`config.mk`:
```
export PLATFORM = asap7
export DESIGN_NAME = shift_fifo
export DESIGN_NICKNAME = d
export VERILOG_FILES = /design/src/rtl/shift_fifo_pkg.sv /design/src/rtl/shift_fifo_stage.sv /design/src/rtl/shift_fifo.sv
export SDC_FILE = /design/constraint.sdc
export NUM_CORES = 1
export LEC_CHECK = 0
export ABC_AREA = 1
export BUFFER_PORTS_ARGS = -buffer_cell BUFx2_ASAP7_75t_R
export CAP_MARGIN = 30
export CELL_PAD_IN_SITES_DETAIL_PLACEMENT = 1
export CELL_PAD_IN_SITES_GLOBAL_PLACEMENT = 1
export CORE_MARGIN = 2
export CORE_UTILIZATION = 40
export CORNER = TC
export CTS_BUF_LIST = BUFx16f_ASAP7_75t_R
export DETAILED_ROUTE_END_ITERATION = 7
export PLACE_DENSITY = 0.81
export SLEW_MARGIN = 40
export SYNTH_ARGS = -nofsm -noshare
export SYNTH_HDL_FRONTEND = slang
export SYNTH_SLANG_ARGS = --single-unit
```
`constraint.sdc`:
```
# times in ps, capacitances in fF
create_clock -name clk_i -period 1730 [get_ports clk_i]
set_input_delay 86.5 -clock clk_i [delete_from_list [all_inputs] [get_ports clk_i]]
set_output_delay 86.5 -clock clk_i [all_outputs]
set_load 1 [all_outputs]
```
`src/rtl/shift_fifo_pkg.sv`:
```
// Shared types and helpers for the shift_fifo buffer.
package shift_fifo_pkg;

  // Width needed to hold an occupancy value of 0..depth.
  function automatic int cnt_width(input int depth);
    return $clog2(depth + 1);
  endfunction

  // Qualified operation seen on a clock edge, drives the count update.
  typedef enum logic [1:0] {
    OP_IDLE    = 2'd0,
    OP_PUSH    = 2'd1,
    OP_POP     = 2'd2,
    OP_PUSHPOP = 2'd3
  } op_e;

  // Bit positions inside the sticky error vector.
  localparam int ERR_OVF = 1;
  localparam int ERR_UNF = 0;

endpackage

```
`src/rtl/shift_fifo_stage.sv`:
```
// One WIDTH-bit storage stage of the shift chain: async reset, load enable.
module shift_stage #(
  parameter int WIDTH = 32
) (
  input  logic             clk_i,
  input  logic             rst_i,
  input  logic             en_i,
  input  logic [WIDTH-1:0] d_i,
  output logic [WIDTH-1:0] q_o
);

  logic [WIDTH-1:0] q_r;

  // Stage register: loads d_i when enabled, otherwise holds.
  always_ff @(posedge clk_i or posedge rst_i) begin
    if (rst_i) begin
      q_r <= '0;
    end else if (en_i) begin
      q_r <= d_i;
    end else begin
      q_r <= q_r;
    end
  end

  assign q_o = q_r;

endmodule

```
`src/rtl/shift_fifo.sv`:
```
// DEPTH-stage shift buffer with occupancy tracking and parallel taps.
// Words enter at stage 0 and shift toward DEPTH-1; the oldest valid word
// sits at stage count-1. Pops only decrement the count.
// Optional: define SHIFT_FIFO_STICKY_ERR_EN to add sticky overflow/underflow
// flags (err_o) with their clear input (err_clr_i).
module shift_fifo
  import shift_fifo_pkg::*;
#(
  parameter  int WIDTH = 32,
  parameter  int DEPTH = 16,
  localparam int CNT_W = cnt_width(DEPTH)
) (
  input  logic                        clk_i,
  input  logic                        rst_i,
  input  logic                        clear_i,
  input  logic                        push_i,
  input  logic [WIDTH-1:0]            data_i,
  input  logic                        pop_i,
  output logic [WIDTH-1:0]            pop_data_o,
  output logic [DEPTH-1:0][WIDTH-1:0] data_o,
  output logic [DEPTH-1:0]            valid_o,
  output logic [CNT_W-1:0]            count_o,
  output logic                        empty_o,
  output logic                        full_o,
  output logic                        overflow_o,
  output logic                        underflow_o
`ifdef SHIFT_FIFO_STICKY_ERR_EN
  ,
  input  logic                        err_clr_i,
  output logic [1:0]                  err_o
`endif
);

  localparam logic [CNT_W-1:0] DEPTH_C = CNT_W'(DEPTH);
  localparam logic [CNT_W-1:0] ONE_C   = CNT_W'(1);

  logic [DEPTH-1:0][WIDTH-1:0] stage_s;
  logic [CNT_W-1:0]            count_r;
  logic [CNT_W-1:0]            count_nxt_s;
  logic                        shift_s;
  logic                        pop_ok_s;
  logic                        empty_s;
  logic                        full_s;
  logic                        ovf_nxt_s;
  logic                        unf_nxt_s;
  logic                        ovf_r;
  logic                        unf_r;
  logic [WIDTH-1:0]            pop_data_s;
  logic [DEPTH-1:0]            valid_s;
  op_e                         op_s;

  assign empty_s  = (count_r == '0);
  assign full_s   = (count_r == DEPTH_C);
  // clear_i masks both push and pop; a pop only counts when something is stored.
  assign shift_s  = push_i & ~clear_i;
  assign pop_ok_s = pop_i & ~clear_i & ~empty_s;

  // Storage chain: every stage loads its predecessor on a push.
  for (genvar k = 0; k < DEPTH; k++) begin : g_stage
    if (k == 0) begin : g_head
      shift_stage #(.WIDTH(WIDTH)) u_stage (
        .clk_i (clk_i),
        .rst_i (rst_i),
        .en_i  (shift_s),
        .d_i   (data_i),
        .q_o   (stage_s[k])
      );
    end else begin : g_body
      shift_stage #(.WIDTH(WIDTH)) u_stage (
        .clk_i (clk_i),
        .rst_i (rst_i),
        .en_i  (shift_s),
        .d_i   (stage_s[k-1]),
        .q_o   (stage_s[k])
      );
    end
  end

  // Classify the qualified operation for this edge.
  always_comb begin
    op_s = OP_IDLE;
    case ({shift_s, pop_ok_s})
      2'b10:   op_s = OP_PUSH;
      2'b01:   op_s = OP_POP;
      2'b11:   op_s = OP_PUSHPOP;
      default: op_s = OP_IDLE;
    endcase
  end

  // Next occupancy, error pulse conditions; clear wins over everything.
  always_comb begin
    count_nxt_s = count_r;
    ovf_nxt_s   = 1'b0;
    unf_nxt_s   = 1'b0;
    if (clear_i) begin
      count_nxt_s = '0;
    end else begin
      case (op_s)
        OP_PUSH: begin
          if (full_s) begin
            count_nxt_s = count_r;
            ovf_nxt_s   = 1'b1;
          end else begin
            count_nxt_s = count_r + ONE_C;
          end
        end
        OP_POP:     count_nxt_s = count_r - ONE_C;
        OP_PUSHPOP: count_nxt_s = count_r;
        OP_IDLE:    count_nxt_s = count_r;
        default:    count_nxt_s = count_r;
      endcase
      // A pop on empty alone is an underflow; with a push it is simply ignored.
      unf_nxt_s = pop_i & ~push_i & empty_s;
    end
  end

  // Occupancy counter and registered one-cycle error pulses.
  always_ff @(posedge clk_i or posedge rst_i) begin
    if (rst_i) begin
      count_r <= '0;
      ovf_r   <= 1'b0;
      unf_r   <= 1'b0;
    end else begin
      count_r <= count_nxt_s;
      ovf_r   <= ovf_nxt_s;
      unf_r   <= unf_nxt_s;
    end
  end

  // Pop mux: the stage at count-1, zero when nothing is stored.
  always_comb begin
    pop_data_s = '0;
    for (int k = 0; k < DEPTH; k++) begin
      if (count_r == CNT_W'(k + 1)) begin
        pop_data_s = stage_s[k];
      end else begin
        pop_data_s = pop_data_s;
      end
    end
  end

  // Thermometer decode of the count into the per-stage valid mask.
  always_comb begin
    valid_s = '0;
    for (int k = 0; k < DEPTH; k++) begin
      valid_s[k] = (CNT_W'(k) < count_r);
    end
  end

`ifdef SHIFT_FIFO_STICKY_ERR_EN
  logic [1:0] err_r;

  // Sticky flags: set by the same condition that fires the pulse; set beats clear.
  always_ff @(posedge clk_i or posedge rst_i) begin
    if (rst_i) begin
      err_r <= 2'b00;
    end else begin
      err_r[ERR_OVF] <= ovf_nxt_s | (err_r[ERR_OVF] & ~err_clr_i);
      err_r[ERR_UNF] <= unf_nxt_s | (err_r[ERR_UNF] & ~err_clr_i);
    end
  end

  assign err_o = err_r;
`endif

  assign pop_data_o  = pop_data_s;
  assign data_o      = stage_s;
  assign valid_o     = valid_s;
  assign count_o     = count_r;
  assign empty_o     = empty_s;
  assign full_o      = full_s;
  assign overflow_o  = ovf_r;
  assign underflow_o = unf_r;

endmodule

```
`asap7_excerpts/config.mk`:
```
# Excerpt of asap7/config.mk
# The design's config.mk overrides what is set with ?=.
export DONT_USE_CELLS          = *x1p*_ASAP7* *xp*_ASAP7*
export DONT_USE_CELLS          += SDF* ICG*
export IO_PLACER_H             ?= M4
export IO_PLACER_V             ?= M5
export PLACE_DENSITY ?= 0.60
export MIN_ROUTING_LAYER       ?= M2
export MIN_CLK_ROUTING_LAYER   ?= M4
export MAX_ROUTING_LAYER       ?= M7
```
`asap7_excerpts/tech.lef`:
```
# Excerpt of asap7/lef/asap7_tech_1x_201209.lef
LAYER M1
  TYPE ROUTING ;
  DIRECTION VERTICAL ;
  PITCH 0.036 ;
  WIDTH 0.018 ;
END M1
LAYER M2
  TYPE ROUTING ;
  DIRECTION HORIZONTAL ;
  WIDTH 0.018 ;
  PITCH 0.045 0.036 ;
END M2
LAYER M3
  TYPE ROUTING ;
  DIRECTION VERTICAL ;
  PITCH 0.036 ;
  WIDTH 0.018 ;
END M3
LAYER M4
  TYPE ROUTING ;
  DIRECTION HORIZONTAL ;
  PITCH 0.048 ;
  WIDTH 0.024 ;
END M4
LAYER M5
  TYPE ROUTING ;
  DIRECTION VERTICAL ;
  PITCH 0.048 ;
  WIDTH 0.024 ;
END M5
LAYER M6
  TYPE ROUTING ;
  DIRECTION HORIZONTAL ;
  PITCH 0.064 ;
  WIDTH 0.032 ;
END M6
LAYER M7
  TYPE ROUTING ;
  DIRECTION VERTICAL ;
  PITCH 0.064 ;
  WIDTH 0.032 ;
  TYPE ROUTING ;
  DIRECTION VERTICAL ;
END M7
# Excerpt of asap7/lef/asap7sc7p5t_28_R_1x_220121a.lef
SITE asap7sc7p5t
  CLASS CORE ;
  SIZE 0.054 BY 0.270 ;
END asap7sc7p5t
```
`asap7_excerpts/setRC.tcl`:
```
# Excerpt of asap7/setRC.tcl
# Resistance in kohm and capacitance in fF, per um of wire. Final timing uses extracted values instead.
set_layer_rc -layer M2 -resistance 4.62311E-02 -capacitance 1.84542E-01
set_layer_rc -layer M3 -resistance 3.63251E-02 -capacitance 1.53955E-01
set_layer_rc -layer M4 -resistance 2.03083E-02 -capacitance 1.89434E-01
set_layer_rc -layer M5 -resistance 1.93005E-02 -capacitance 1.71593E-01
set_layer_rc -layer M6 -resistance 1.18619E-02 -capacitance 1.76146E-01
set_layer_rc -layer M7 -resistance 1.25311E-02 -capacitance 1.47030E-01
set_wire_rc -signal -resistance 3.23151E-02 -capacitance 1.73323E-01
set_wire_rc -clock -resistance 5.13971E-02 -capacitance 1.44549E-01
```
`asap7_excerpts/cells.lib`:
```
/* Excerpt of the cell library that the flow read, with its values unchanged. It holds, for a
   selection of cell families, the type with the most instances after synthesis (run 1). It also
   covers part of the worst setup path after synthesis (run 1). Some of that path's arcs have their
   delay table, in full. Of an arc's conditions, only those that set its delay on the path are kept.
   Further tables are examples, with their first few index points only. All files have the units and
   conditions of the first. Other cells, attributes and tables are omitted. */
/* asap7/lib/NLDM/asap7sc7p5t_AO_RVT_TT_nldm_211120.lib.gz */
library (asap7sc7p5t_AO_RVT_TT_nldm_211120) {
  delay_model : table_lookup;
  capacitive_load_unit (1,ff);
  leakage_power_unit : "1pW";
  time_unit : "1ps";
  voltage_unit : "1V";
  input_threshold_pct_fall : 50;
  input_threshold_pct_rise : 50;
  nom_temperature : 25;
  nom_voltage : 0.7;
  output_threshold_pct_fall : 50;
  output_threshold_pct_rise : 50;
  slew_lower_threshold_pct_fall : 10;
  slew_lower_threshold_pct_rise : 10;
  slew_upper_threshold_pct_fall : 90;
  slew_upper_threshold_pct_rise : 90;
  operating_conditions (PVT_0P7V_25C) {
    process : 1;
    temperature : 25;
    voltage : 0.7;
  }
  power_lut_template (power_template_7x7_x1) {
    variable_1 : input_transition_time;
    variable_2 : total_output_net_capacitance;
  }
  cell (AO21x1_ASAP7_75t_R) {
    area : 0.08748;
    leakage_power () {
      value : 121.333;
    }
    pin (Y) {
      direction : output;
      function : "(A1 * A2) + (B)";
      max_capacitance : 46.08;
      internal_power () {
        related_pin : "B";
        when : "(!A1 * !A2)";
        rise_power (power_template_7x7_x1) {
          index_1 ("5, 10");
          index_2 ("0.72, 1.44");
          values ( \
            "0.101072, 0.105126", \
            "0.096912, 0.100737" \
          );
        }
      }
    }
    pin (A1) {
      direction : input;
      capacitance : 0.556025;
      rise_capacitance : 0.556025;
      fall_capacitance : 0.547479;
    }
    pin (A2) {
      direction : input;
      capacitance : 0.57002;
      rise_capacitance : 0.57002;
      fall_capacitance : 0.56961;
    }
    pin (B) {
      direction : input;
      capacitance : 0.570737;
      rise_capacitance : 0.56451;
      fall_capacitance : 0.570737;
    }
  }
}
/* asap7/lib/NLDM/asap7sc7p5t_INVBUF_RVT_TT_nldm_220122.lib.gz */
library (asap7sc7p5t_INVBUF_RVT_TT_nldm_211120) {
  cell (INVx1_ASAP7_75t_R) {
    area : 0.04374;
    leakage_power () {
      value : 51.1588;
    }
    pin (Y) {
      direction : output;
      function : "!A";
      max_capacitance : 46.08;
    }
    pin (A) {
      direction : input;
      capacitance : 0.619928;
      rise_capacitance : 0.619928;
      fall_capacitance : 0.619647;
    }
  }
}
/* asap7/lib/NLDM/asap7sc7p5t_OA_RVT_TT_nldm_211120.lib.gz */
library (asap7sc7p5t_OA_RVT_TT_nldm_211120) {
  lu_table_template (delay_template_7x7_x1) {
    variable_1 : input_net_transition;
    variable_2 : total_output_net_capacitance;
  }
  cell (OA21x2_ASAP7_75t_R) {
    area : 0.10206;
    pin (Y) {
      direction : output;
      function : "(A1 * B) + (A2 * B)";
      max_capacitance : 92.16;
      timing () {
        related_pin : "B";
        timing_sense : positive_unate;
        timing_type : combinational;
        when : "(A1 * !A2)";
        cell_rise (delay_template_7x7_x1) {
          index_1 ("5, 10, 20, 40, 80, 160, 320");
          index_2 ("1.44, 2.88, 5.76, 11.52, 23.04, 46.08, 92.16");
          values ( \
            "21.7928, 25.4705, 31.8497, 43.6419, 66.6094, 112.272, 203.448", \
            "22.9436, 26.6196, 33.0126, 44.8115, 67.7867, 113.45, 204.626", \
            "25.2324, 28.9025, 35.2839, 47.0827, 70.0692, 115.737, 206.917", \
            "29.2952, 33.0099, 39.4472, 51.2875, 74.2873, 119.955, 211.137", \
            "35.3927, 39.2085, 45.718, 57.6294, 80.7269, 126.425, 217.599", \
            "43.9124, 47.909, 54.5765, 66.5786, 89.7647, 135.739, 226.766", \
            "55.1543, 59.5648, 66.5564, 78.8002, 101.9, 147.681, 239.123" \
          );
        }
      }
    }
    pin (A1) {
      direction : input;
      capacitance : 0.554684;
      rise_capacitance : 0.547145;
      fall_capacitance : 0.554684;
    }
    pin (A2) {
      direction : input;
      capacitance : 0.584891;
      rise_capacitance : 0.583924;
      fall_capacitance : 0.584891;
    }
    pin (B) {
      direction : input;
      capacitance : 0.572654;
      rise_capacitance : 0.572654;
      fall_capacitance : 0.565111;
    }
  }
}
/* asap7/lib/NLDM/asap7sc7p5t_SIMPLE_RVT_TT_nldm_211120.lib.gz */
library (asap7sc7p5t_SIMPLE_RVT_TT_nldm_211120) {
  lu_table_template (delay_template_7x7_x1) {
    variable_1 : input_net_transition;
    variable_2 : total_output_net_capacitance;
  }
  power_lut_template (power_template_7x7_x1) {
    variable_1 : input_transition_time;
    variable_2 : total_output_net_capacitance;
  }
  cell (AND3x1_ASAP7_75t_R) {
    area : 0.08748;
    pin (Y) {
      direction : output;
      function : "(A * B * C)";
      max_capacitance : 46.08;
      timing () {
        related_pin : "B";
        timing_sense : positive_unate;
        timing_type : combinational;
        cell_rise (delay_template_7x7_x1) {
          index_1 ("5, 10, 20, 40, 80, 160, 320");
          index_2 ("0.72, 1.44, 2.88, 5.76, 11.52, 23.04, 46.08");
          values ( \
            "22.9573, 26.7061, 33.1734, 44.982, 67.8443, 113.285, 204.001", \
            "24.1001, 27.8392, 34.2918, 46.1185, 68.9829, 114.424, 205.138", \
            "26.3619, 30.0796, 36.5231, 48.3377, 71.2109, 116.645, 207.375", \
            "30.2558, 34.1009, 40.6426, 52.5282, 75.4107, 120.863, 211.598", \
            "36.0929, 39.9638, 46.6283, 58.6928, 81.8073, 127.282, 218.033", \
            "44.0733, 48.1499, 54.9234, 67.0659, 90.2441, 136.11, 226.82", \
            "55.2132, 59.7234, 66.812, 79.244, 102.313, 148.075, 239.221" \
          );
        }
      }
    }
    pin (A) {
      direction : input;
      capacitance : 0.589755;
      rise_capacitance : 0.589102;
      fall_capacitance : 0.589755;
    }
    pin (B) {
      direction : input;
      capacitance : 0.553015;
      rise_capacitance : 0.553015;
      fall_capacitance : 0.541101;
    }
    pin (C) {
      direction : input;
      capacitance : 0.55229;
      rise_capacitance : 0.55229;
      fall_capacitance : 0.539277;
    }
  }
  cell (NOR2x1_ASAP7_75t_R) {
    area : 0.08748;
    leakage_power () {
      value : 82.0628;
    }
    pin (Y) {
      direction : output;
      function : "(!A * !B)";
      max_capacitance : 46.08;
      internal_power () {
        related_pin : "B";
        rise_power (power_template_7x7_x1) {
          index_1 ("5, 10");
          index_2 ("0.72, 1.44, 2.88");
          values ( \
            "0.228081, 0.232551, 0.235763", \
            "0.22085, 0.227728, 0.229636" \
          );
        }
      }
    }
    pin (A) {
      direction : input;
      capacitance : 1.00136;
      rise_capacitance : 0.963743;
      fall_capacitance : 1.00136;
    }
    pin (B) {
      direction : input;
      capacitance : 1.01718;
      rise_capacitance : 1.01718;
      fall_capacitance : 1.01471;
    }
  }
  cell (NOR2x2_ASAP7_75t_R) {
    area : 0.1458;
    pin (Y) {
      direction : output;
      function : "(!A * !B)";
      max_capacitance : 92.16;
      timing () {
        related_pin : "A";
        timing_sense : negative_unate;
        timing_type : combinational;
        cell_fall (delay_template_7x7_x1) {
          index_1 ("5, 10, 20, 40, 80, 160, 320");
          index_2 ("1.44, 2.88, 5.76, 11.52, 23.04, 46.08, 92.16");
          values ( \
            "8.76278, 11.2455, 16.0231, 25.4734, 44.2764, 81.7924, 156.787", \
            "10.4477, 12.9059, 17.7242, 27.2258, 45.9804, 83.4659, 158.431", \
            "13.5865, 16.426, 21.2654, 30.7164, 49.3939, 86.9304, 161.945", \
            "18.053, 21.9103, 27.9938, 37.7915, 56.8479, 94.0475, 168.771", \
            "24.284, 29.2631, 37.7358, 50.7992, 71.1425, 108.77, 183.167", \
            "32.8852, 39.7277, 51.1371, 69.0059, 96.1744, 137.75, 212.391", \
            "44.9719, 53.9471, 69.1675, 93.7369, 130.099, 186.405, 269.296" \
          );
        }
      }
    }
    pin (A) {
      direction : input;
      capacitance : 1.93079;
      rise_capacitance : 1.86264;
      fall_capacitance : 1.93079;
    }
    pin (B) {
      direction : input;
      capacitance : 2.05083;
      rise_capacitance : 2.05083;
      fall_capacitance : 2.04352;
    }
  }
}
```
======== Cells and area after synthesis (run 1), for the excerpt's cell types ========
cells by type
  cell type                      count  area of all instances (sq um)
  AO21x1                         563    49.251
  NOR2x1                         549    48.027
  INVx1                          529    23.138
  OA21x2                         31     3.164
  AND3x1                         24     2.100
  NOR2x2                         11     1.604
  types not in the excerpt (25)  1213   275.854
  all cells                      2920   403.137

======== Cell delays on the worst setup path before layout (run 1) ========
Ideal clock, no wire load.
start of the path
  path kind ............................... register to output
  clock arrival at the launching flip-flop .. 0.0 ps
arcs
  cell type    timing arc  edge in and out  slew at the input (ps)  fanout  output load (fF)  arc delay (ps)
  DFFASRHQNx1  CLK -> QN   rise -> rise     0.0                     1       2.34              60.1
  BUFx12f      A -> Y      rise -> rise     34.5                    9       14.53             27.5
  NOR2x2       A -> Y      rise -> fall     17.0                    4       4.53              18.2
  NAND2x2      B -> Y      fall -> rise     22.0                    10      13.97             40.0
  NOR2x2       B -> Y      rise -> fall     68.5                    6       8.64              39.1
  BUFx12f      A -> Y      fall -> fall     44.3                    10      10.87             30.6
  NAND2x1      B -> Y      fall -> rise     13.0                    1       0.55              10.4
  AND3x1       B -> Y      rise -> rise     15.1                    1       0.57              24.5
  OA21x2       B -> Y      rise -> rise     11.6                    1       1.25              22.8
  OAI21x1      B -> Y      rise -> fall     11.9                    1       1.00              11.1
at the end point
  arrival ................................. 284.3 ps
  data required time ...................... 1643.5 ps
  path slack .............................. 1359.2 ps

==> results of run 1 <==
-- synthesized netlist by cell type, types with 24 or more instances --
library cell	count
AO21x1	563
NOR2x1	549
INVx1	529
DFFASRHQNx1	519
NAND2x1	184
BUFx2	133
AOI22x1	117
NOR3x1	93
OAI21x1	48
OA21x2	31
AND3x1	24
BUFx3	24
-- metrics by stage --
| step | cell area [sq um] | worst slack (ps) | std cells | util | total power (W) |
|---|---|---|---|---|---|
| floorplan | 426 | 193 | 3438 | - | 0.000774 |
| global placement | 467 | 1108 | 4192 | 0.472 | 0.000954 |
| detailed placement | 475 | 1083 | 4221 | 0.480 | 0.000966 |
| CTS | 487 | 997 | 4278 | 0.491 | 0.00123 |
| global route | 494 | 981 | 4296 | 0.499 | 0.00127 |
| finish | 494 | 998 | 4296 | 0.499 | 0.00123 |
-- per-layer routing --
| layer | vias to the layer above | global-route usage | part of all wire |
|---|---|---|---|
| M1 | 10745 | - | - |
| M2 | 17868 | 0.297 | 0.36 |
| M3 | 2489 | 0.229 | 0.44 |
| M4 | 431 | 0.0596 | 0.16 |
| M5 | 0 | 0.0271 | 0.045 |
| M6 | 0 | 0 | 0 |
| M7 | - | 0 | 0 |
-- cell type report --
cell class | count | area, sq um | area share
clock inverter | 26 | 1.68 | 0.00339
timing repair buffer | 682 | 62.4 | 0.126
inverter | 538 | 23.9 | 0.0483
tie | 519 | 22.7 | 0.0459
multi-input combinational | 1690 | 168 | 0.340
sequential | 519 | 197 | 0.398
clock buffer | 31 | 9.94 | 0.0201
tap | 291 | 8.49 | 0.0172
-- registers in the layout (all words and copies together), names as in the netlist --
register                    count
overflow_o                      1
count_o                         5
g_stage.g_head.u_stage.q_o     32
g_stage.g_body.u_stage.q_o    480
underflow_o                     1
-- cell families (layout without fill, tap and decap cells) --
family / after synthesis / count (layout) / synth area share
buf+inv: 710 / 1277 / 0.0947
compound gates: 789 / 789 / 0.197
simple gates: 900 / 900 / 0.219
other cells: 1 / 519 / 0.000108
flops: 519 / 519 / 0.488
xor+xnor: 1 / 1 / 0.000398
-- power by group through the flow --
stage | Clock (W) | Sequential (W) | Combinational (W)
final | 0.000262 | 0.000445 | 0.000519
after global routing | 0.000274 | 0.000449 | 0.000546
after CTS | 0.000263 | 0.000445 | 0.000518
after detailed placement | 0 | 0.000450 | 0.000516
after global placement | 0 | 0.000449 | 0.000505
after floorplan | 0 | 0.000443 | 0.000331
-- path summary, 6_finish.rpt --
check                                                           endpoint  slack [ps]  depth (start not counted)
hold / removal              g_stage[0].g_head.u_stage.q_o[9]$_DFFE_PP0P_          15                          2
hold reg to reg            g_stage[13].g_body.u_stage.q_o[5]$_DFFE_PP0P_          76                          2
min in group asynchronous  g_stage[10].g_body.u_stage.q_o[0]$_DFFE_PP0P_          18                          2
setup / recovery                                          pop_data_o[22]         998                          9
setup reg to reg                                  count_o[1]$_DFFE_PP0P_        1266                          8
max in group asynchronous   g_stage[2].g_body.u_stage.q_o[3]$_DFFE_PP0P_        1421                          7
==> flow_summary.yaml, run 1 <==
logic_synthesis:
  syn_area_sq_um: 403
  synth_area_leaders: "DFFASRHQNx1 (49%), AO21x1 (12%), NOR2x1 (12%), INVx1 (5.7%), AOI22x1 (4.2%)"
  ys_seq_elements: 519
  yosysUniqueCellTypes: 31
  synth_cells: 2920
  yosys.area.top_type: "DFFASRHQNx1"
  synth_top_area_share: 0.488
  yosysWarnings: 1
  async_flop_share: 1.00
  ys_seq_area_frac: 0.488
  synth_flop_cell: "DFFASRHQNx1"
  syn_avg_cell_area_sq_um: 0.138
setup_path:
  cp-startpoint: "count_o[0]$_DFFE_PP0P_"
  cp_slowest_stage_delay_ps: 121
  worstPathBufferInverterCount: 3
  start_kind: "register"
  path_cells: "NOR2x2 > INVx1 > NOR2x1 > BUFx3 > AOI22x1 > NAND2x1 > NOR3x1 > OAI21x1 > BUFx2"
  cp_top_family: "simple AND/OR/NAND/NOR gates"
  arrival_ps: 645
  critPathCaptureType: "output pin"
  crit_path_max_fanout: 23
  crit_slowest_cell: "DFFASRHQNx1"
  crit_required_ps: 1644
  timing.rr.start: "count_o[0]$_DFFE_PP0P_"
  crit_type: "register to output pin"
cells_and_area:
  nFillCells: 6813
  area_growth_pct: 22.6
  fin_nets: 4018
  drive_gt1_frac: 0.200
  layout_common_cells: "BUFx2 (605), AO21x1 (563), NOR2x1 (548), INVx1 (535)"
  diodes: 0
  layout_commonest_cell: "BUFx2"
run_status:
  outcome: "completed"
clocking:
  root_buffer: "BUFx16f"
  cts_tree: "built"
  holdBufCountCts: 0
  clock_latency_ps: 87
  cts_buffers: 31
  clk_pin_slew_ps: 18
  clock-sinks: 519
  h-tree-depth: 1
  cts_setup_buffers: 0
  cts_buffer_depth: 3
  ctsResizeCount: 0
sta:
  rsz0062_at_grt: "false"
  fin_worst_skew_ps: 11.5
  finalCriticalPeriod_ps: 732
  fmax_mhz: 1370
  tightest_slew_ps: 181
  slew_violations: 0
  relSlewSlack: 0.435
  setup_tns_ps: 0
  min_period_over_period: 0.423
  holdWs_ps: 15.3
  finalHoldViolations: 0
  setup_viol: 0
route:
  wl_m4_mm: 2.19
  drt_pass1_iterations: 4
  drt-m2-wl_mm: 4.96
  drt_iter0_markers: 1039
  routed_wl_mm: 13.8
  num_vias: 31533
  via_per_inst: 7.34
  dr_wl_m3_mm: 6.04
  postRouteAntennaNets: 0
  drc: 0
  wl_per_cell_um: 3.21
min_path:
  hp-class: "input pin to register"
  min-delay-start: "data_i[9]"
pwr:
  swShare: 0.418
  p_sw_w: 0.000512
  internal_power_w: 0.000713
  power.share.clock: 0.214
  ir_worst_vdd_mv: 1.18
  comb_power_share: 0.424
  powerDensity_nw_per_um2: 2480
  leakage_nw: 357
  p_seq_frac: 0.363
global_route:
  grt_max_degree: 112
  grt_pass1_wl_mm: 19.1
  grt_pass1_vias: 27080
  grt_usage: 0.124
  overflow: 0
floorplan:
  dieWidth_um: 35.7
  placementRows: 116
  num_io_pins: 606
  core_area_sq_um: 991
  initial_core_util: 0.407
  die_h_um: 35.7
  die_area_sq_um: 1280
placed_design:
  gp_congestion: 0.609
  hpwl_mm: 10.8
  portBuffers: 605
run:
  drv_cap: 0
Power figures use the tool's default switching activity.
==> run 2: changes to the inputs <==
--- a/config.mk
+++ b/config.mk
@@ -5,7 +5,7 @@
 export SDC_FILE = /design/constraint.sdc
 export NUM_CORES = 1
 export LEC_CHECK = 0
-export ABC_AREA = 1
+export ABC_AREA = 0
 export BUFFER_PORTS_ARGS = -buffer_cell BUFx2_ASAP7_75t_R
 export CAP_MARGIN = 30
 export CELL_PAD_IN_SITES_DETAIL_PLACEMENT = 1
==> constraint.sdc (replaced) <==
# times in ps, capacitances in fF
create_clock -name clk_i -period 735 [get_ports clk_i]
set_input_delay 36.75 -clock clk_i [delete_from_list [all_inputs] [get_ports clk_i]]
set_output_delay 36.75 -clock clk_i [all_outputs]
set_load 1 [all_outputs]
==> flow_summary.yaml, run 2 <==
run_status:
  outcome: "completed"
floorplan:
  placementRows: 115
  die_h_um: 35.4
  dieWidth_um: 35.4
  core_area_sq_um: 972
  num_io_pins: 606
  die_area_sq_um: 1250
  initial_core_util: 0.405
pwr:
  powerDensity_nw_per_um2: 6060
  power.share.clock: 0.214
  comb_power_share: 0.418
  leakage_nw: 366
  p_sw_w: 0.00108
  p_seq_frac: 0.368
  internal_power_w: 0.00183
  swShare: 0.370
  ir_worst_vdd_mv: 2.67
global_route:
  grt_max_degree: 155
  grt_usage: 0.134
  grt_pass1_wl_mm: 20.3
  overflow: 0
  grt_pass1_vias: 28313
logic_synthesis:
  synth_area_leaders: "DFFASRHQNx1 (50%), OA21x2 (14%), OR3x1 (12%), INVx1 (5.9%), OA22x2 (4.3%)"
  ys_seq_area_frac: 0.499
  yosysWarnings: 1
  syn_area_sq_um: 394
  syn_avg_cell_area_sq_um: 0.140
  yosysUniqueCellTypes: 35
  async_flop_share: 1.00
  synth_flop_cell: "DFFASRHQNx1"
  ys_top_cells_by_count: "OR3x1 (544), OA21x2 (536), INVx1 (530), DFFASRHQNx1 (519), BUFx2 (222)"
  synth-simple-area-share: 0.154
  synth_cells: 2816
  synth_comb_area_leader: "compound AO/OA/AOI/OAI gates"
  synthAdderAreaFrac: 0
  yosys.area.top_type: "DFFASRHQNx1"
  synth_top_area_share: 0.499
  synth_xor_area_frac: 0.00129
  ys_seq_elements: 519
  synth_compound_area_frac: 0.241
  synth.most_common_cell: "OR3x1"
sta:
  slew_violations: 0
  holdWs_ps: 5.60
  fin_worst_skew_ps: 11.6
  setup_viol: 0
  fmax_mhz: 1540
  relSlewSlack: 0.383
  tightest_slew_ps: 198
  min_period_over_period: 0.881
  finalCriticalPeriod_ps: 648
  setup_ws_ps: 87.3
  finalHoldViolations: 0
  rsz0062_at_grt: "false"
  setup_tns_ps: 0
placed_design:
  placed_cell_area_sq_um: 458
  hpwl_mm: 10.9
  dp.cells: 4039
  portBuffers: 605
  pre_cts_slack_ps: 190
  gp_congestion: 0.618
clocking:
  clk_pin_slew_ps: 16
  cts_setup_buffers: 0
  clock_latency_ps: 88
  h-tree-depth: 1
  root_buffer: "BUFx16f"
  ctsResizeCount: 0
  cts_buffer_depth: 3
  cts_buffers: 30
  clock-sinks: 519
  cts_tree: "built"
route:
  routed_wl_mm: 14.8
  via_per_inst: 8.12
  drt-m2-wl_mm: 5.01
  wl_per_cell_um: 3.57
  dr_wl_m3_mm: 6.62
  drc: 0
  num_vias: 33703
  wl_m4_mm: 2.60
  drt_pass1_iterations: 4
  postRouteAntennaNets: 0
  drt_iter0_markers: 1107
cells_and_area:
  stdcell_area_sq_um: 480
  nFillCells: 6593
  layout_commonest_cell: "BUFx2"
  layout_common_cells: "BUFx2 (642), OR3x1 (544), OA21x2 (536), INVx1 (531)"
  final_cell_count_no_fill: 4152
  largest_reg_flops: 480
  drive_gt1_frac: 0.410
  area_growth_pct: 21.8
  fin_nets: 3877
  diodes: 0
setup_path:
  start_kind: "register"
  crit_path_max_fanout: 23
  crit_required_ps: 698
  crit_type: "register to output pin"
  critPathCaptureType: "output pin"
  r2r_cells: 6
  arrival_ps: 611
min_path:
  hp-class: "input pin to asynchronous set/reset pin"
run:
  drv_cap: 0
run 2: cell types whose count changed in the layout (fill, tap and decap cells not counted), sizes merged, moves of 21 or more:
cell and delta:
NOR2 -556, NAND2 -164, OR3 +540, AND4 +21, AO21 -522, OR2 +52, OA211 +60, BUF +29
NOR3 -93, OA21 +505, NAND3 -23, AOI22 -116, OA222 +37, OA22 +115
run 2: path summary, 6_finish.rpt:
path / from / slack [ps] / end
max: count_o[4]$_DFFE_PP0P_ / 87 / pop_data_o[30]
min: rst_i / 6 / g_stage[15].g_body.u_stage.q_o[19]$_DFFE_PP0P_
max reg2reg: count_o[4]$_DFFE_PP0P_ / 346 / count_o[4]$_DFFE_PP0P_
min reg2reg: g_stage[15].g_body.u_stage.q_o[25]$_DFFE_PP0P_ / 77 / g_stage[15].g_body.u_stage.q_o[25]$_DFFE_PP0P_
max in group asynchronous: rst_i / 485 / g_stage[7].g_body.u_stage.q_o[28]$_DFFE_PP0P_
min in group clk_i: data_i[23] / 7 / g_stage[0].g_head.u_stage.q_o[23]$_DFFE_PP0P_
run 2: layout make-up:
cell class              count  area (sq um)  share of cell area
flip-flops and latches    519           197               0.410
repair buffers            711          60.6               0.126
clock buffers              31          9.94              0.0207
inverters                 531          23.4              0.0488
tie cells                 519          22.7              0.0473
clock inverters            25          2.17             0.00452
well taps                 288          8.40              0.0175
multi-input cells        1528           156               0.326
run 2: stage by stage:
stage / power (W) / util
floorplan: 0.00182 / -
global placement: 0.00228 / 0.469
detailed placement: 0.00229 / 0.471
CTS: 0.00290 / 0.487
global route: 0.00300 / 0.494
finish: 0.00291 / 0.494
run 2: power groups by stage:
stage               clock, W  combinational (W)  sequential [W]
finish              0.000623            0.00122         0.00107
global route        0.000646            0.00128         0.00108
CTS                 0.000622            0.00121         0.00107
detailed placement         0            0.00120         0.00109
global placement           0            0.00119         0.00109
floorplan                  0           0.000764         0.00106
run 2: what timing repair did:
item / in CTS / in global routing
hold endpoints to repair: 134 / 2
hold buffers: 37 / 1
endpoints found under the setup margin: 0 / 0
run 2: kinds of logic (layout without fill, tap and decap cells):
family | after synthesis | in the layout
AOI/OAI and AO/OA | 839 | 839
buffers and inverters | 768 | 1298
other | 1 | 519
xor gates and xnor gates | 3 | 3
DFF | 519 | 519
and+or+nand+nor | 686 | 686
run 2: critical path: stages, from the launching register on:
cell and delay (ps):
DFFASRHQNx1 115, INVx1 92, OR4x1 93, BUFx3 61, OA22x2 40, OA211x2 37
AND4x1 32, OAI21x1 20, BUFx2 23
run 2: metal layers:
| metal | part of all wire | vias up | track usage |
|---|---|---|---|
| M3 | 0.45 | 3077 | 0.248 |
| M7 | 0 | - | 0 |
| M4 | 0.18 | 430 | 0.0782 |
| M1 | - | 11013 | - |
| M2 | 0.34 | 19175 | 0.305 |
| M5 | 0.039 | 8 | 0.0295 |
| M6 | 0.00034 | 0 | 0 |
==> run 3: changes to the inputs <==
--- a/config.mk
+++ b/config.mk
@@ -15,7 +15,7 @@
 export CORNER = TC
 export CTS_BUF_LIST = BUFx16f_ASAP7_75t_R
 export DETAILED_ROUTE_END_ITERATION = 7
-export PLACE_DENSITY = 0.81
+export PLACE_DENSITY = 0.84
 export SLEW_MARGIN = 40
 export SYNTH_ARGS = -nofsm -noshare
 export SYNTH_HDL_FRONTEND = slang
==> constraint.sdc (replaced) <==
# times in ps, capacitances in fF
create_clock -name clk_i -period 560 [get_ports clk_i]
set_input_delay 112 -clock clk_i [delete_from_list [all_inputs] [get_ports clk_i]]
set_output_delay 112 -clock clk_i [all_outputs]
set_load 1 [all_outputs]
==> flow_summary.yaml, run 3 (synthesized netlist as in run 2, its figures left out) <==
sta:
  setup_viol: 3
  setup_ws_ps: -5.50
  relSlewSlack: 0.202
  finalCriticalPeriod_ps: 566
  fin_worst_skew_ps: 10.0
  rsz0062_at_grt: "true"
  finalHoldViolations: 0
  min_period_over_period: 1.01
  fmax_mhz: 1770
  slew_violations: 0
  tightest_slew_ps: 255
setup_path:
  arrival_ps: 454
  crit_required_ps: 448
  crit_type: "register to output pin"
  start_kind: "register"
  critPathCaptureType: "output pin"
  crit_path_max_fanout: 14
min_path:
  hp-class: "input pin to asynchronous set/reset pin"
global_route:
  grt_max_degree: 200
  grt_usage: 0.134
  grt_pass1_vias: 28517
  overflow: 0
  grt_pass1_wl_mm: 20.4
placed_design:
  hpwl_mm: 10.8
  gp_congestion: 0.614
  pre_cts_slack_ps: 50.7
  dp.cells: 4050
  portBuffers: 605
cells_and_area:
  layout_commonest_cell: "BUFx2"
  fin_nets: 3859
  area_growth_pct: 21.1
  finalCoreUtilization: 0.491
  largest_reg_flops: 480
  layout_common_cells: "BUFx2 (604), OR3x1 (543), OA21x2 (536), INVx1 (529)"
  drive_gt1_frac: 0.409
  nFillCells: 6556
  final_cell_count_no_fill: 4132
  diodes: 0
pwr:
  swShare: 0.370
  powerDensity_nw_per_um2: 8060
  leakage_nw: 366
  p_seq_frac: 0.363
  internal_power_w: 0.00242
  power.share.clock: 0.210
  ir_worst_vdd_mv: 3.33
  p_sw_w: 0.00142
  comb_power_share: 0.427
clocking:
  clock_latency_ps: 86
  cts_buffers: 30
  holdBufCountCts: 0
  root_buffer: "BUFx16f"
  clock-sinks: 519
  h-tree-depth: 1
  cts_buffer_depth: 3
  clk_pin_slew_ps: 18
  cts_tree: "built"
floorplan:
  die_h_um: 35.4
  num_io_pins: 606
  initial_core_util: 0.405
  placementRows: 115
  die_area_sq_um: 1250
  core_area_sq_um: 972
  dieWidth_um: 35.4
run_status:
  violations: "setup timing"
  outcome: "finished, violations left"
route:
  postRouteAntennaNets: 0
  num_vias: 33878
  via_per_inst: 8.20
  wl_per_cell_um: 3.59
  drt_pass1_iterations: 4
  routed_wl_mm: 14.8
  drc: 0
  drt_iter0_markers: 1048
run:
  drv_cap: 0
-- run 3: cell types whose count changed in the layout (fill, tap and decap cells not counted), sizes merged --
cell,previous run,this run
BUF,742,724
CKINVDC,2,0
-- run 3: path summary, 6_finish.rpt --
kind	from	to	slack (ps)	cells after the start
max in group asynchronous	rst_i	g_stage[2].g_body.u_stage.q_o[27]$_DFFE_PP0P_	325	4
worst max-delay path	count_o[4]$_DFFE_PP0P_	pop_data_o[28]	-6	9
worst max register to register	count_o[1]$_DFFE_PP0P_	count_o[1]$_DFFE_PP0P_	150	9
min in group clk_i	data_i[24]	g_stage[0].g_head.u_stage.q_o[24]$_DFFE_PP0P_	64	3
worst min register to register	g_stage[12].g_body.u_stage.q_o[0]$_DFFE_PP0P_	g_stage[12].g_body.u_stage.q_o[0]$_DFFE_PP0P_	79	2
worst min-delay path	rst_i	g_stage[15].g_body.u_stage.q_o[17]$_DFFE_PP0P_	40	2
-- run 3: area by class of cell --
class	instances	area (sq um)	area share
Clock buffer	31	9.94	0.0208
Clock inverter	23	1.55	0.00324
Inverter	531	23.5	0.0493
Multi-Input combinational cell	1528	157	0.329
Sequential cell	519	197	0.412
Tap cell	288	8.40	0.0176
Tie cell	519	22.7	0.0475
Timing Repair Buffer	693	57.6	0.121
-- run 3: stage by stage --
step	TNS [ps]	cell area (sq um)	power [W]	hold slack, ps
after floorplan	0	417	0.00239	77.0
after global placement	0	459	0.00300	78.1
after detailed placement	0	459	0.00301	78.6
after CTS	-9.43	472	0.00382	37.5
after global routing	-28.4	477	0.00396	42.0
final	-6.39	477	0.00385	40.5
-- run 3: critical path, cell delays in order (launching register included) --
cell         delay [ps]
DFFASRHQNx1          68
INVx2                27
BUFx3                35
OR4x1                45
BUFx3                36
OA22x2               35
OA211x2              34
AND4x1               33
OAI21x1              18
BUFx2                22
-- run 3: layer usage --
metal	track usage	vias to the layer above	wire, um
M7	0	-	0
M6	0	0	1
M5	0.0277	4	536
M4	0.0750	432	2630
M3	0.250	3222	6670
M2	0.307	19248	5000
M1	-	10972	-
-- run 3: power by group through the flow --
stage / Sequential [W] / Clock [W] / Combinational (W)
6_report: 0.00140 / 0.000808 / 0.00164
5_1_grt: 0.00141 / 0.000836 / 0.00172
4_1_cts: 0.00140 / 0.000805 / 0.00162
3_5_place_dp: 0.00142 / 0 / 0.00159
3_3_place_gp: 0.00142 / 0 / 0.00158
2_1_floorplan: 0.00139 / 0 / 0.00100
-- run 3: repair_timing --
| action | in CTS | in global routing |
|---|---|---|
| pin swaps | 1 | 8 |
| setup buffers | 12 | 6 |
| gates resized for setup | 18 | 25 |
| endpoints found under the setup margin | 32 | 31 |
| endpoints found under the hold margin | 0 | 0 |
